$ cat config.mk
export PLATFORM = asap7
export DESIGN_NAME = multi_edge2en
export DESIGN_NICKNAME = d
export VERILOG_FILES = /design/src/rtl/multi_edge2en.sv
export SDC_FILE = /design/constraint.sdc
export NUM_CORES = 1
export LEC_CHECK = 0
export BUFFER_PORTS_ARGS = -buffer_cell BUFx4_ASAP7_75t_R
export CAP_MARGIN = 5
export CORE_UTILIZATION = 45
export CORNER = WC
export DETAILED_ROUTE_END_ITERATION = 7
export HOLD_SLACK_MARGIN = 15.0
export PLACE_DENSITY = 0.7
export SLEW_MARGIN = 20
export SYNTH_ARGS = -nofsm -noshare
export SYNTH_HDL_FRONTEND = slang
export SYNTH_SLANG_ARGS = --single-unit
$ cat constraint.sdc
# times in ps, capacitances in fF
create_clock -name clk -period 340 [get_ports clk]
set_clock_uncertainty 20 [all_clocks]
set_input_delay 34 -clock clk [delete_from_list [all_inputs] [get_ports clk]]
set_output_delay 34 -clock clk [all_outputs]
set_load 3 [all_outputs]
$ cat src/rtl/multi_edge2en.sv
// rtl/multi_edge2en.sv - multi-channel synchronized, debounced edge-to-enable converter
// Each channel: sync chain -> debounce filter -> edge detect -> masked event -> sticky pending flag.
module multi_edge2en #(
  parameter int CH       = 4,
  parameter int SYNC_STG = 2,
  parameter int DB_CYC   = 4
) (
  input  logic          clk,
  input  logic          rst,
  input  logic [CH-1:0] in,
  input  logic [CH-1:0] rise_en,
  input  logic [CH-1:0] fall_en,
  input  logic [CH-1:0] clr,
  output logic [CH-1:0] out,
  output logic [CH-1:0] rising,
  output logic [CH-1:0] falling,
  output logic [CH-1:0] evt,
  output logic [CH-1:0] pend,
  output logic          irq
);

  localparam int CW_RAW = $clog2(DB_CYC + 1);
  localparam int CW     = (CW_RAW < 1) ? 1 : CW_RAW;
  localparam logic [CW-1:0] CNT_LAST = CW'(DB_CYC - 1);

  logic [CH-1:0] sync;

  generate
    if (SYNC_STG == 0) begin : g_nosync
      assign sync = in;
    end else begin : g_sync
      logic [CH-1:0] dly_q [SYNC_STG];

      always_ff @(posedge clk) begin
        if (rst) begin
          for (int i = 0; i < SYNC_STG; i++) dly_q[i] <= '0;
        end else begin
          dly_q[0] <= in;
          for (int i = 1; i < SYNC_STG; i++) dly_q[i] <= dly_q[i-1];
        end
      end

      assign sync = dly_q[SYNC_STG-1];
    end
  endgenerate

  logic [CH-1:0] q_q, q_d;
  logic [CH-1:0] q_dly_q;
  logic [CH-1:0] pend_q, pend_d;
  logic [CW-1:0] cnt_q [CH];
  logic [CW-1:0] cnt_d [CH];

  // A differing level must survive DB_CYC consecutive samples; any match restarts the count.
  always_comb begin
    q_d = q_q;
    for (int c = 0; c < CH; c++) begin
      cnt_d[c] = '0;
      if (sync[c] != q_q[c]) begin
        if (cnt_q[c] == CNT_LAST) begin
          q_d[c] = sync[c];
        end else begin
          cnt_d[c] = cnt_q[c] + CW'(1);
        end
      end
    end
  end

  assign rising  = q_q & ~q_dly_q;
  assign falling = ~q_q & q_dly_q;
  assign evt     = (rising & rise_en) | (falling & fall_en);
  assign pend_d  = (pend_q & ~clr) | evt;

  always_ff @(posedge clk) begin
    if (rst) begin
      q_q     <= '0;
      q_dly_q <= '0;
      pend_q  <= '0;
      for (int c = 0; c < CH; c++) cnt_q[c] <= '0;
    end else begin
      q_q     <= q_d;
      q_dly_q <= q_q;
      pend_q  <= pend_d;
      for (int c = 0; c < CH; c++) cnt_q[c] <= cnt_d[c];
    end
  end

  assign out  = q_q;
  assign pend = pend_q;
  assign irq  = |pend_q;

endmodule
==> metrics, run 1 <==
status=finished with violations; failing checks=setup timing; clk buf depth=2; H-tree depth=2; sequential area share after synthesis=0.474; Reg clk slew, reported paths=between 40 and 50 ps; routability cong.=about 0.5; CTS Buf Count=5; syn avg cell area=between 0.1 and 0.15 um^2; Max IR drop VDD=between 1 and 1.5 mV; die area=around 74 um^2; core area=42.3 um^2; detailed router's first-iteration violation count=12; final setup fails=4; post-synthesis cell area=~20 um^2; Layout Area Growth over Synthesis=39.8%; Top FF cell, synth=DFFHQNx1; Slew @ Worst Pin=~110 ps; worst-skew pair later-pin latency=approximately 73 ps; drc violations=0; Final Hold Vio Count=0; Synth cell types=20; final net count=between 200 and 250; Tot Pwr=~0.00015 W; Starting Density=0.465; fin. max-slew vios=0; Routed M4 length=between 20 and 25 um; Die X-Extent=8.61 um; layout cell share with drive strength beyond 1=0.550; RSZ-0062 raised after global routing=yes; grt ovf=0; class of the most critical setup path=reg -> out; CP Data Arrival Time=around 300 ps; clock tree from TritonCTS=done; DR WL/cell=1.29 um; hpwl dp=roughly 240 um; Min-Delay Path Class=in -> reg; WP data required=roughly 290 ps; syn nets=~160; CP Launch Type=register; Total Wirelength=343 um; Highest Clock Rate=2850 MHz; Vias/cell=about 5.3; Pleak=around 440 nW; CTS Sinks=32; chip height=between 8 and 9 um; final worst path period need=351 ps; final worst slack=-11.2 ps; vias in the first global route=1395; Ys Warns=1; via count=about 1400; Mapped Cells=approximately 140; total I/O pin count=39; wl on M2=around 130 um; First-pass DRT Iterations=4; first-pass GRT wire length=572 um; Critical Path Sink Type=primary output; I/O Buffers=38; routed wl M3=~160 um; diodes inserted=0; clock root buffer=BUFx2; final critical-path share of the clock period=1.03; Cell Rows=24; pwr/cell area=~5400 nW/um^2; Synth async-reset ratio=0; GRT Total Usage=0.0596; worst hold margin=~29 ps; #FFs+latches synth=32; worst-path fanout max=4; Worst slew margin=0.666; pin count of the biggest net entering global routing=29; number of routed nets with antenna violations=0; # Max-Cap Violations=0
[area by class of cell]
class                      count  area, um^2
fill                         224        14.8
sequential                    32        9.33
tap                           48        1.40
multi-input combinational     80        8.24
clock buffer                   7       0.598
inverter                      22        1.05
timing repair buffer          77        6.90
[routing by layer]
| layer | GRT usage | part of all wire |
|---|---|---|
| M3 | 0.116 | 0.48 |
| M6 | 0 | 0 |
| M5 | 0.0316 | 0.064 |
| M2 | 0.124 | 0.39 |
| M7 | 0 | 0 |
| M4 | 0.0197 | 0.067 |
[layout by cell type, fill, tap and decap left out, drive strengths merged]
| cell | n |
|---|---|
| NOR2 | 11 |
| AND3 | 12 |
| OAI21 | 1 |
| OR4 | 3 |
| AOI21 | 4 |
| DFFHQN | 32 |
| OA211 | 3 |
| AND2 | 15 |
| OR2 | 1 |
| INV | 22 |
| OR3 | 5 |
| AO22 | 4 |
| AND4 | 10 |
| XOR2 | 8 |
| AO21 | 3 |
| BUF | 84 |
[registers in the layout, summed over array words and instances (netlist names)]
name          count
pend              4
q_dly_q           4
g_sync.dly_q      8
cnt_q            12
out               4
[worst paths after layout]
kind	slack, ps	startpoint	depth (start not counted)	end
hold / removal	29	in[1]	4	g_sync.dly_q[0][1]
setup reg to reg	9	out[2]	5	cnt_q[2][2]
setup / recovery	-11	out[3]	4	evt[3]
hold reg to reg	46	g_sync.dly_q[0][1]	1	g_sync.dly_q[0][5]
[synth_stat cells, types with 2 or more instances]
master,instances,share of area
AND2x2,15,0.067
AND3x1,12,0.053
AND4x1,10,0.052
AO21x1,3,0.013
AO22x1,4,0.027
AOI21x1,4,0.024
BUFx3,2,0.0089
BUFx6f,6,0.044
DFFHQNx1,32,0.47
INVx1,17,0.038
INVx2,4,0.012
NOR2x1,11,0.049
OA211x2,3,0.018
OR3x1,5,0.022
OR4x1,3,0.016
XOR2x2,8,0.065
[metrics by stage]
stage / utilization / area (um^2) / setup WS (ps) / setup TNS [ps] / std cells
2_1_floorplan: - / 19.7 / 42.6 / 0 / 143
3_3_place_gp: 0.563 / 23.8 / 41.0 / 0 / 220
3_5_place_dp: 0.563 / 23.8 / 32.0 / 0 / 220
4_1_cts: 0.633 / 26.8 / -15.1 / -46.2 / 256
5_1_grt: 0.650 / 27.5 / -27.3 / -101 / 266
6_report: 0.650 / 27.5 / -11.2 / -36.3 / 266
[critical path, cell delays in order, from the launching register on]
cell      delay (ps)
DFFHQNx1         103
INVx2             19
AND2x2            33
AO22x2            41
BUFx6f            28
[timing repair]
item,in CTS,in global routing
hold endpoints to repair,20,3
pin swaps,1,0
cloned,0,0
hold buffers,15,6
gates resized for setup,12,0
setup endpoints to repair,11,6
setup buffers,14,4
[report_power, final]
part	total, W	switching [W]	leakage [nW]	internal (W)
Combinational	0.0000124	0.00000446	346	0.00000755
Clock	0.0000469	0.0000268	8.49	0.0000200
Sequential	0.0000893	0.000000961	82.8	0.0000883
Total	0.000149	0.0000323	437	0.000116
[logic make-up (layout without fill, tap and decap cells)]
group,count (synthesis),in the layout,share of synthesized area
AND/OR/NAND/NOR,57,57,0.263
flip-flops,32,32,0.474
buffers and inverters,31,106,0.110
AO/OA/AOI/OAI,15,15,0.0874
XOR/XNOR,8,8,0.0652
Note: power is estimated with default switching activity, not from simulation.
==> run 2: changes to the inputs <==
--- a/config.mk
+++ b/config.mk
@@ -11,6 +11,7 @@
 export CORNER = WC
 export DETAILED_ROUTE_END_ITERATION = 7
 export HOLD_SLACK_MARGIN = 15.0
+export MAX_ROUTING_LAYER = M5
 export PLACE_DENSITY = 0.7
 export SLEW_MARGIN = 20
 export SYNTH_ARGS = -nofsm -noshare
==> run 2 against run 1 <==
  * The flow still finishes with violations (setup timing)
  * Power decreased by 0.18%
  * Sequential cell count unchanged
  * Utilization shrank 0.83 points
  * Design area down 1.3%
  * Fmax fell by 0.43%
  * Non-clock buffer count is 5 lower
  * Global-route usage grew 2.0 points
  * Worst hold slack got worse by 11 ps
  * Register-to-register slack about the same
  * Critical endpoint is now evt[0]
==> metrics, run 2 (synthesis results as in run 1) <==
CTS Sinks=32 (unchanged); multi-input logic area=8.24 um^2 (unchanged); CP Launch Type=register; number of routed nets with antenna violations=0 (unchanged); Min-Delay Path Class=in -> reg; Net Sw Frac=0.217 (-0.000575); Max IR drop VDD=1.26 mV (-16%); H-tree depth=2 (unchanged); most frequent cells in the layout=BUFx2 (38), BUFx4 (34), DFFHQNx1 (32); Seq. cell area=9.33 um^2 (unchanged); pwr/cell area=5460 nW/um^2 (+1.1%); Non-Filler Instances=261 (-1.9%); Vias/cell=5.30 (-0.67%); Die X-Extent=8.61 um (unchanged); layout cell share with drive strength beyond 1=0.540 (-0.0106); Largest Register=cnt_q; final worst slack=-12.8 ps (-1.51 ps); RSZ-0062 raised after global routing=yes; Layout Area Growth over Synthesis=38.0%; Comb pwr share=0.082 (about the same); Cell Rows=24 (unchanged); TNS Setup=-46.2 ps (-9.95 ps); Final Hold Vio Count=0 (unchanged); Critical Path Sink Type=primary output; status=finished with violations; total I/O pin count=39 (unchanged); Sw Pwr=0.0000321 W (-0.45%); vias in the first global route=1374 (-1.5%); clock root buffer=BUFx2; fin. max-slew vios=0 (unchanged); Slew @ Worst Pin=107 ps (+0.0145 ps); clk buf depth=2 (unchanged); detailed router's first-iteration violation count=3 (-9); first-pass GRT wire length=585 um (+2.3%); clock tree from TritonCTS=done; GRT Total Usage=0.0794 (+0.0199); internal power=0.000116 W (-0.10%); failing checks=setup timing; hpwl dp=236 um (+0.25%); Total Wirelength=342 um (-0.29%); Reg clk slew, reported paths=43 ps (about the same); CTS Buf Count=5 (unchanged); clock share of power=0.316 (about the same); crit-path cells=INVx1 -> AND2x2 -> AO22x2 -> BUFx6f; WP data required=286 ps (about the same); max reg flops=12 (unchanged); CP Data Arrival Time=299 ps (+2 ps); worst-path fanout max=3 (-1); Setup WS pre-CTS=32.2 ps (+0.151 ps); final setup fails=4 (unchanged); routability cong.=0.572 (+12%); I/O Buffers=38 (unchanged); final core occ=0.642 (-0.00826); class of the most critical setup path=reg -> out; Worst slew margin=0.666 (about the same); drc violations=0 (unchanged); DR WL/cell=1.31 um (+1.6%); core area=42.3 um^2 (unchanged); worst-skew pair later-pin latency=73 ps (about the same); Highest Clock Rate=2830 MHz (-0.43%); Starting Density=0.465 (unchanged); final worst path period need=353 ps (+1.51 ps); via count=1384 (-2.5%); First-pass DRT Iterations=2 (-2); Post-Place Cells=220 (unchanged); pin count of the biggest net entering global routing=29 (unchanged); commonest non-fill, non-tap cell in the layout=BUFx2; Pleak=429 nW (-1.8%); filler cell count=221 (-1.3%); diodes inserted=0 (unchanged); final net count=231 (-2.1%); Top Registers=cnt_q (12), g_sync.dly_q (8); Slowest-stage cell, CP=DFFHQNx1; die area=74.2 um^2 (unchanged); # Max-Cap Violations=0 (unchanged); grt ovf=0 (unchanged); chip height=8.61 um (unchanged); DP Area=23.8 um^2 (unchanged); final critical-path share of the clock period=1.04 (+0.00443); Flop pwr share=0.602 (about the same); slowest stage delay, CP=95 ps (-7 ps); fin area=27.2 um^2 (-1.3%)
## run 2: final timing paths
path / from / to / slack [ps] / cells after the start
worst max-delay path: q_dly_q[0] / evt[0] / -13 / 4
worst max register to register: out[2] / cnt_q[2][2] / 10 / 5
worst min-delay path: fall_en[3] / pend[3] / 18 / 3
worst min register to register: g_sync.dly_q[0][1] / g_sync.dly_q[0][5] / 47 / 1
## run 2: per-stage QoR
step                total power [W]  hold WS (ps)
floorplan                 0.0000979          6.76
global placement           0.000103          51.8
detailed placement         0.000103          52.1
CTS                        0.000149          15.2
global route               0.000152          15.3
finish                     0.000148          17.6
## run 2: what timing repair did
action,CTS,global route
resized for setup,12,1
setup buffers,14,1
pin swaps,1,0
hold endpoints to repair,20,2
endpoints found under the setup margin,11,7
hold buffers,15,4
## run 2: critical path, delay by kind of cell (launching register included)
| kind | cells | cell delay [ps] |
|---|---|---|
| AOI/OAI and AO/OA | 1 | 41 |
| buffers and inverters | 2 | 52 |
| and+or+nand+nor | 1 | 36 |
| DFF | 1 | 95 |
## run 2: cell type report
class                   count  area share
flip-flops and latches     32       0.344
multi-input cells          80       0.303
repair buffers             72       0.241
well taps                  48      0.0515
inverters                  22      0.0386
clock buffers               7      0.0220
## run 2: routing by layer
| metal | wire, um | vias to the layer above | track usage |
|---|---|---|---|
| M1 | - | 601 | - |
| M2 | 136 | 706 | 0.124 |
| M3 | 168 | 55 | 0.122 |
| M4 | 20 | 22 | 0.0274 |
| M5 | 15 | 0 | 0.0236 |
| M6 | 0 | 0 | - |
| M7 | 0 | - | - |
## run 2: power groups by stage
| stage | clock network (W) | registers (W) | logic, W |
|---|---|---|---|
| after floorplan | 0 | 0.0000929 | 0.00000503 |
| after global placement | 0 | 0.0000930 | 0.00000954 |
| after detailed placement | 0 | 0.0000930 | 0.00000956 |
| after CTS | 0.0000479 | 0.0000893 | 0.0000119 |
| after global routing | 0.0000500 | 0.0000894 | 0.0000128 |
| final | 0.0000468 | 0.0000893 | 0.0000122 |
==> run 3: changes to the inputs <==
--- a/config.mk
+++ b/config.mk
@@ -7,13 +7,13 @@
 export LEC_CHECK = 0
 export BUFFER_PORTS_ARGS = -buffer_cell BUFx4_ASAP7_75t_R
 export CAP_MARGIN = 5
-export CORE_UTILIZATION = 45
+export CORE_MARGIN = 1
+export CORE_UTILIZATION = 53
 export CORNER = WC
 export DETAILED_ROUTE_END_ITERATION = 7
 export HOLD_SLACK_MARGIN = 15.0
 export MAX_ROUTING_LAYER = M5
-export PLACE_DENSITY = 0.7
-export SLEW_MARGIN = 20
+export PLACE_DENSITY = 0.8
 export SYNTH_ARGS = -nofsm -noshare
 export SYNTH_HDL_FRONTEND = slang
 export SYNTH_SLANG_ARGS = --single-unit
==> run 3 against run 2 <==
  * The flow still finishes with violations (setup timing)
  * Via count rose by 0.79%
  * Utilization is 12 points higher
  * Final cell count decreased by 0.77%
  * Worst hold slack improved by 11 ps
  * Routed wire length is 2.6% lower
  * Power up 2.4%
  * Setup slack got worse by 0.53 ps
  * Critical path depth stayed put
==> metrics, run 3 (synthesis results as in run 1) <==
Net Sw Frac=0.210 (-0.00671); Slew @ Worst Pin=111 ps (+3.60 ps); via count=1395 (+0.79%); Tot Pwr=0.000152 W (+2.4%); Flop pwr share=0.589 (-0.013); clock share of power=0.329 (+0.013); clk buf depth=2 (unchanged); status=finished with violations; WP data required=286 ps (about the same); die area=65.5 um^2 (-12%); FF-to-FF Start=out[3]; Highest Clock Rate=2830 MHz (-0.15%); Seq. cell area=9.33 um^2 (unchanged); grt ovf=0 (unchanged); Worst slew margin=0.654 (-0.0113); Vias/cell=5.39 (+1.6%); drc violations=0 (unchanged); final worst path period need=353 ps (+0.525 ps); Comb pwr share=0.082 (about the same); pwr/cell area=5580 nW/um^2 (+2.1%); RSZ-0062 raised after global routing=yes; detailed router's first-iteration violation count=7 (+4); layout cell share with drive strength beyond 1=0.544 (+0.00428); failing checks=setup timing; Final Hold Vio Count=0 (unchanged); worst-path fanout max=4 (+1); chip height=8.09 um (-6.0%); first-pass GRT wire length=554 um (-5.3%); DR WL/cell=1.29 um (-1.9%); CTS Buf Count=5 (unchanged); Pleak=432 nW (+0.83%); multi-input logic area=8.24 um^2 (unchanged); filler cell count=196 (-11%); vias in the first global route=1327 (-3.4%); Reg2Reg Setup Slack=23 ps (+14 ps); clock tree from TritonCTS=done; class of the most critical setup path=reg -> out; internal power=0.000119 W (+3.2%); cell depth of the worst min-delay path=4 (+1); worst hold start=in[2]; final net count=233 (+0.87%); Setup WS pre-CTS=34.7 ps (+2.56 ps); Critical Path Sink Type=primary output; Sw Pwr=0.0000319 W (-0.81%); Slowest-stage cell, CP=DFFHQNx1; worst-skew pair later-pin latency=73 ps (about the same); Starting Density=0.548 (+0.0830); crit-path cells=INVx2 -> AND2x2 -> AO22x2 -> BUFx6f; WHS Endpoint=g_sync.dly_q[0][2]; diodes inserted=0 (unchanged); final setup fails=4 (unchanged); TNS Setup=-33.7 ps (+12.5 ps); I/O Buffers=38 (unchanged); max reg flops=12 (unchanged); # Max-Cap Violations=0 (unchanged); Total Wirelength=333 um (-2.6%); CP Launch Type=register; CTS Sinks=32 (unchanged); First-pass DRT Iterations=2 (unchanged); commonest non-fill, non-tap cell in the layout=BUFx2; final critical-path share of the clock period=1.04 (+0.00154); GRT Total Usage=0.0859 (+0.00645); most frequent cells in the layout=BUFx2 (42), BUFx4 (34), DFFHQNx1 (32); Top Registers=cnt_q (12), g_sync.dly_q (8); fin. max-slew vios=0 (unchanged); reg2reg end=cnt_q[3][2]; Reg clk slew, reported paths=43 ps (about the same); Layout Area Growth over Synthesis=38.3%; slowest stage delay, CP=103 ps (+7 ps); Max IR drop VDD=1.94 mV (+54%); Die X-Extent=8.09 um (-6.0%); hpwl dp=230 um (-2.6%); number of routed nets with antenna violations=0 (unchanged); routability cong.=0.533 (-6.9%); Largest Register=cnt_q; core area=35.9 um^2 (-15%); Cell Rows=22 (-8.3%); worst hold margin=28.3 ps (+10.7 ps); final worst slack=-13.3 ps (-0.525 ps); pin count of the biggest net entering global routing=29 (unchanged); Worst R2R Path Depth=4 (-1); CP Data Arrival Time=299 ps (about the same); clock root buffer=BUFx2; H-tree depth=2 (unchanged); total I/O pin count=39 (unchanged); Min-Delay Path Class=in -> reg
-- run 3: cell count changes in the layout (fill, tap and decap cells not counted), sizes merged --
cell	before	now
BUF	79	81
-- run 3: timing repair --
action / CTS / global route
setup buffers: 11 / 3
endpoints found under the setup margin: 10 / 6
gates resized for setup: 12 / 0
hold buffers: 14 / 8
hold endpoints to repair: 20 / 4
pin swaps: 2 / 0
-- run 3: routing by layer --
layer | vias to the layer above | global-route usage | wire (um)
M1 | 605 | - | -
M5 | 0 | 0.0295 | 15
M6 | 0 | - | 0
M2 | 704 | 0.137 | 130
M4 | 21 | 0.0275 | 26
M3 | 65 | 0.129 | 160
M7 | - | - | 0
-- run 3: power groups by stage --
| stage | Combinational (W) | Clock [W] | Sequential, W |
|---|---|---|---|
| after floorplan | 0.00000503 | 0 | 0.0000929 |
| after global placement | 0.00000948 | 0 | 0.0000930 |
| after detailed placement | 0.00000955 | 0 | 0.0000930 |
| after CTS | 0.0000119 | 0.0000510 | 0.0000893 |
| after global routing | 0.0000130 | 0.0000543 | 0.0000893 |
| final | 0.0000125 | 0.0000500 | 0.0000893 |
-- run 3: worst max path at each step --
stage / from / endpoint / slack (ps) / depth (start not counted)
after global placement: out[0] / evt[0] / 41 / 4
final: out[3] / evt[3] / -13 / 4
after CTS: out[1] / evt[1] / -12 / 4
after detailed placement: out[3] / evt[3] / 35 / 4
after floorplan: out[0] / cnt_q[0][2] / 43 / 5
after global routing: out[3] / evt[3] / -29 / 4
-- run 3: cell type report --
type                    instances  area share
multi-input cells              80       0.303
repair buffers                 74       0.245
inverters                      22      0.0386
well taps                      44      0.0471
clock buffers                   7      0.0236
flip-flops and latches         32       0.343
-- run 3: per-stage QoR --
step | instance area (um^2) | instances | utilization
floorplan | 19.7 | 143 | -
global placement | 23.7 | 216 | 0.660
detailed placement | 23.7 | 216 | 0.660
CTS | 26.4 | 248 | 0.735
global route | 27.2 | 259 | 0.758
finish | 27.2 | 259 | 0.758
-- run 3: critical path, delay by kind of cell (launching register included) --
kind,cells,cell delay (ps)
compound gates,1,41
buf+inv,2,48
flops,1,103
simple gates,1,33
